### src/rtl/decode_stage.sv
// RV32I/RV32E decode stage: immediate/format decode, register file read with
// write-back bypass, and a single-entry output register toward execute.
module decode_stage #(
  parameter int XLEN = 32,
  parameter int NREG = 32
) (
  input  logic            clk,
  input  logic            rst,
  input  logic            in_valid,
  output logic            in_ready,
  input  logic [31:0]     in_inst,
  input  logic [XLEN-1:0] in_pc,
  input  logic            wb_en,
  input  logic [4:0]      wb_addr,
  input  logic [XLEN-1:0] wb_data,
  output logic            out_valid,
  input  logic            out_ready,
  output logic [XLEN-1:0] out_pc,
  output logic [XLEN-1:0] out_src1,
  output logic [XLEN-1:0] out_src2,
  output logic [4:0]      out_rs1,
  output logic [4:0]      out_rs2,
  output logic [4:0]      out_rd,
  output logic [XLEN-1:0] out_imm,
  output logic [2:0]      out_fmt,
  output logic            out_illegal
);

  localparam int AW = $clog2(NREG);
  localparam logic [5:0] NREGV = 6'(NREG);

  logic [XLEN-1:0]    regs [NREG];
  logic               capture;
  logic               wbWrite;
  logic [4:0]         rs1;
  logic [4:0]         rs2;
  logic [4:0]         rd;
  logic [2:0]         fmt;
  logic signed [31:0] imm32;
  logic               useRs1;
  logic               useRs2;
  logic               useRd;
  logic               idxIll;
  logic [XLEN-1:0]    src1;
  logic [XLEN-1:0]    src2;

  assign in_ready = ~out_valid | out_ready;
  assign capture  = in_valid & in_ready;
  assign wbWrite  = wb_en & (wb_addr != 5'd0) & ({1'b0, wb_addr} < NREGV);

  assign rs1 = in_inst[19:15];
  assign rs2 = in_inst[24:20];
  assign rd  = in_inst[11:7];

  always_comb begin
    fmt    = 3'd7;
    imm32  = '0;
    useRs1 = 1'b0;
    useRs2 = 1'b0;
    useRd  = 1'b0;
    if (in_inst[1:0] == 2'b11) begin
      case (in_inst[6:2])
        5'b00000, 5'b00100, 5'b11001, 5'b11100: begin
          fmt    = 3'd1;
          imm32  = {{20{in_inst[31]}}, in_inst[31:20]};
          useRs1 = 1'b1;
          useRd  = 1'b1;
        end
        5'b01000: begin
          fmt    = 3'd2;
          imm32  = {{20{in_inst[31]}}, in_inst[31:25], in_inst[11:7]};
          useRs1 = 1'b1;
          useRs2 = 1'b1;
        end
        5'b11000: begin
          fmt    = 3'd3;
          imm32  = {{20{in_inst[31]}}, in_inst[7], in_inst[30:25], in_inst[11:8], 1'b0};
          useRs1 = 1'b1;
          useRs2 = 1'b1;
        end
        5'b01101, 5'b00101: begin
          fmt   = 3'd4;
          imm32 = {in_inst[31:12], 12'b0};
          useRd = 1'b1;
        end
        5'b11011: begin
          fmt   = 3'd5;
          imm32 = {{12{in_inst[31]}}, in_inst[19:12], in_inst[20], in_inst[30:21], 1'b0};
          useRd = 1'b1;
        end
        5'b01100: begin
          fmt    = 3'd0;
          useRs1 = 1'b1;
          useRs2 = 1'b1;
        end
        default: ;
      endcase
    end
  end

  // Only fields the format actually uses can make an RV32E encoding illegal.
  assign idxIll = (useRs1 & ({1'b0, rs1} >= NREGV)) |
                  (useRs2 & ({1'b0, rs2} >= NREGV)) |
                  (useRd  & ({1'b0, rd}  >= NREGV));

  assign src1 = (rs1 == 5'd0) ? '0 :
                (wbWrite && wb_addr == rs1) ? wb_data : regs[rs1[AW-1:0]];
  assign src2 = (rs2 == 5'd0) ? '0 :
                (wbWrite && wb_addr == rs2) ? wb_data : regs[rs2[AW-1:0]];

  // A held entry keeps tracking write-back so execute never sees a stale operand.
  always_ff @(posedge clk) begin
    if (rst) begin
      for (int i = 0; i < NREG; i++) regs[i] <= '0;
      out_valid   <= 1'b0;
      out_pc      <= '0;
      out_src1    <= '0;
      out_src2    <= '0;
      out_rs1     <= '0;
      out_rs2     <= '0;
      out_rd      <= '0;
      out_imm     <= '0;
      out_fmt     <= '0;
      out_illegal <= 1'b0;
    end else begin
      if (wbWrite) regs[wb_addr[AW-1:0]] <= wb_data;
      if (capture) begin
        out_valid   <= 1'b1;
        out_pc      <= in_pc;
        out_src1    <= src1;
        out_src2    <= src2;
        out_rs1     <= rs1;
        out_rs2     <= rs2;
        out_rd      <= rd;
        out_imm     <= XLEN'(imm32);
        out_fmt     <= fmt;
        out_illegal <= (fmt == 3'd7) | idxIll;
      end else if (out_valid && out_ready) begin
        out_valid <= 1'b0;
      end else if (out_valid) begin
        if (wbWrite && wb_addr == out_rs1) out_src1 <= wb_data;
        if (wbWrite && wb_addr == out_rs2) out_src2 <= wb_data;
      end
    end
  end

endmodule

### config.mk
export PLATFORM = asap7
export DESIGN_NAME = decode_stage
export DESIGN_NICKNAME = d
export VERILOG_FILES = /design/src/rtl/decode_stage.sv
export SDC_FILE = /design/constraint.sdc
export NUM_CORES = 2
export LEC_CHECK = 0
export ABC_AREA = 0
export BUFFER_PORTS_ARGS = -buffer_cell BUFx2_ASAP7_75t_R
export CORE_MARGIN = 2.5
export CORE_UTILIZATION = 49
export CORNER = TC
export CTS_CLUSTER_SIZE = 28
export DETAILED_ROUTE_END_ITERATION = 16
export PLACE_DENSITY = 0.68
export SYNTH_ARGS = -nofsm -noshare
export SYNTH_HDL_FRONTEND = slang
export SYNTH_SLANG_ARGS = --single-unit
### constraint.sdc
# times in ps, capacitances in fF
create_clock -name clk -period 997 [get_ports clk]
set_clock_uncertainty 15 [all_clocks]
set_input_delay 199.4 -clock clk [delete_from_list [all_inputs] [get_ports clk]]
set_output_delay 199.4 -clock clk [all_outputs]
set_load 0.5 [all_outputs]
==> flow_summary.toml <==
[clocking]
postCtsSetupBuffers = 0
htreeDepth = 3
clock_sinks = 1140
cts_tree = "built"
clk_path_buf_depth = 3
clk_pin_slew_worst_paths_ps = 15
cts_hold_buf = 0
clock_latency_ps = 101
root_buffer = "BUFx16f"
numCtsBuffers = 68
cts_resized = 0

[min_path]
hp-start = "out_fmt[0]"
hold_class = "reg -> reg"

[sta]
fmaxAchievable_mhz = 1330
finalSetupTns_ps = 0
final-setup-viol-count = 0
hold_viol_final = 0
relSlewSlack_pct = -14.1
finalMaxSlewViolations = 39
worstMarginPinSlew_ps = 365
finalCritPeriodShare_pct = 75.2
period_needed_ps = 750
rsz0062_at_grt = "false"
worst_hold_slack_ps = 38.6

[global_route]
use_m2_pct = 33.4
grt_overflow = 0
grt_max_degree = 223
grt_util_m4_pct = 7.71
grt-busiest-layer = "M2"
gr-usage-m3_pct = 29.4
grt_pass1_vias = 67100
grt_first_pass_wirelength_um = 45600
grt_use_total_pct = 15.0

[setup_path]
path_cells = "BUFx8, INVx4, AND3x1, BUFx6f, AND3x1, BUFx3, NAND2x1, BUFx6f, OAI21x1, OA21x2"
cp_num_buf_inv = 5
crit_path_start = "rst"
regToRegStartpoint = "out_valid"
crit_fanout = 85
crit_required_ps = 1060
critPathLaunchType = "primary input"
worst_ep_arrival_time_ps = 812
worst_setup_path_end_kind = "register"
setup.worst_path.class = "in -> reg"
r2r_slack_ps = 513
cp_slowest_stage_delay_ps = 96
cp_slowest_cell = "BUFx3"
path_delay_family = "buffers and inverters"

[yosys]
netlist.area_leader.share_pct = 33.4
synth.lib_cells_used.distinct = 38
syn_nets = 8203
async_flop_share_pct = 0
ys.flop_type = "DFFHQNx1"
synth_area_leaders = "DFFHQNx1, OA21x2, OA211x2, BUFx2, NAND2x1"
syn_avg_cell_area_um2 = 0.123
synth_top_area_cell = "DFFHQNx1"
seq_area_frac_synth_pct = 33.4
ys_ff_latch = 1140
syn_inst = 8097
synth_area_um2 = 994
synth_warnings = 1

[die]
coreArea_mm2 = 0.00202
die_area_mm2 = 0.00250
rows = 166
die_height_um = 50.0
initial_utilization_pct = 49.3
io_pins = 255
dieWidth_um = 50.0

[detailed_routing]
num_vias = 81600
drt-total-wl_um = 33100
drc = 0
drt_first_pass_iters = 6
ant_nets = 0
wl_per_cell_um = 4.09
drtIter0Drc = 2212
post_drt_via_cell_ratio = 10.1

[pwr]
ir_worst_vdd_uv = 1750
power_density_mw_per_mm2 = 3200
power_leakage_nw = 975

[flow_run]
cap_violations = 0

[layout]
finalNonFillerCells = 8077
area_delta_synth_final_pct = 1.36
n_antenna_cell = 0
final_common_cell = "OA21x2"
drive_gt1_share_pct = 39.5
most-common-layout-cells = "OA21x2, DFFHQNx1, OA211x2"
nets = 7715

[status]
outcome = "finished with violations"
violations = "max-slew violations"

[placed_design]
portBuffers = 254
post-dp-hpwl_um = 19900
numPlacedInstances = 7953
place_congestion = 0.610
## cells in the mapped netlist, types with 34 or more instances
cell and number:
AO221x1 35, OR2x2 158, BUFx3 50, OA21x2 1181, AND2x2 184, OR4x1 121
AOI211x1 78, NOR2x1 52, AND3x1 91, AO21x1 429, OR3x1 140, BUFx2 922
INVx1 665, OA211x2 876, AO32x1 456, OAI21x1 556, NAND2x1 759, DFFHQNx1 1140
AOI21x1 34
## worst reg2reg max path, stage by stage (launching register included)
cell	delay (ps)
DFFHQNx1	57
NOR2x1	27
INVx1	24
AND2x2	38
BUFx3	73
OA21x2	111
AND3x1	63
OR3x1	28
OA211x2	32
## power breakdown
group	switching (mW)	total (mW)	internal [mW]
Clock	0.517	1.31	0.788
Combinational	0.298	0.505	0.207
Sequential	0.0223	1.42	1.39
## through the flow
stage                     cell area (um2)  setup WS (ps)  total power [mW]  utilization, %
after detailed placement              970            174              1.95            48.1
after floorplan                       994            482              1.86               -
final                                1010            247              3.23            50.0
after CTS                            1010            289              3.21            49.9
after global routing                 1010            235              3.27            50.0
after global placement                970            170              1.95            48.1
## sequential cells by signal, summed over array words and instances, names as in the netlist
| register | count |
|---|---|
| regs | 992 |
| out_fmt | 3 |
| out_rs1 | 5 |
| out_rs2 | 5 |
| out_imm | 32 |
| out_src2 | 32 |
| out_rd | 5 |
| out_illegal | 1 |
| out_src1 | 32 |
| out_pc | 32 |
| out_valid | 1 |
## final cells by class
type / instances / area, um2
clock buffers: 113 / 35.6
multi-input cells: 5303 / 558
flip-flops and latches: 1140 / 332
inverters: 666 / 29.5
fillers: 10100 / 1010
well taps: 416 / 12.1
clock inverters: 9 / 1.06
repair buffers: 430 / 38.4
## final timing paths
path,depth (start not counted),endpoint
worst min register to register,1,out_fmt[0]
worst max-delay path,10,regs[29][21]
worst min-delay path,1,out_fmt[0]
worst max register to register,8,out_src2[17]
## metal layers
| metal | part of all wire (%) | wire length [um] |
|---|---|---|
| M7 | 0.0061 | 2 |
| M6 | 0.16 | 54 |
| M5 | 2.8 | 934 |
| M4 | 19 | 6410 |
| M3 | 46 | 15200 |
| M2 | 32 | 10500 |
## kinds of logic (layout without fill, tap and decap cells)
group                  after synthesis  after routing  share of synthesized area (%)
flip-flops                        1140           1140                           33.4
AND/OR/NAND/NOR                   1535           1535                           13.8
XOR/XNOR                            21             21                          0.339
AO/OA/AOI/OAI                     3747           3747                           42.0
buffers and inverters             1654           1218                           10.4
Note: power is estimated with default switching activity, not from simulation.
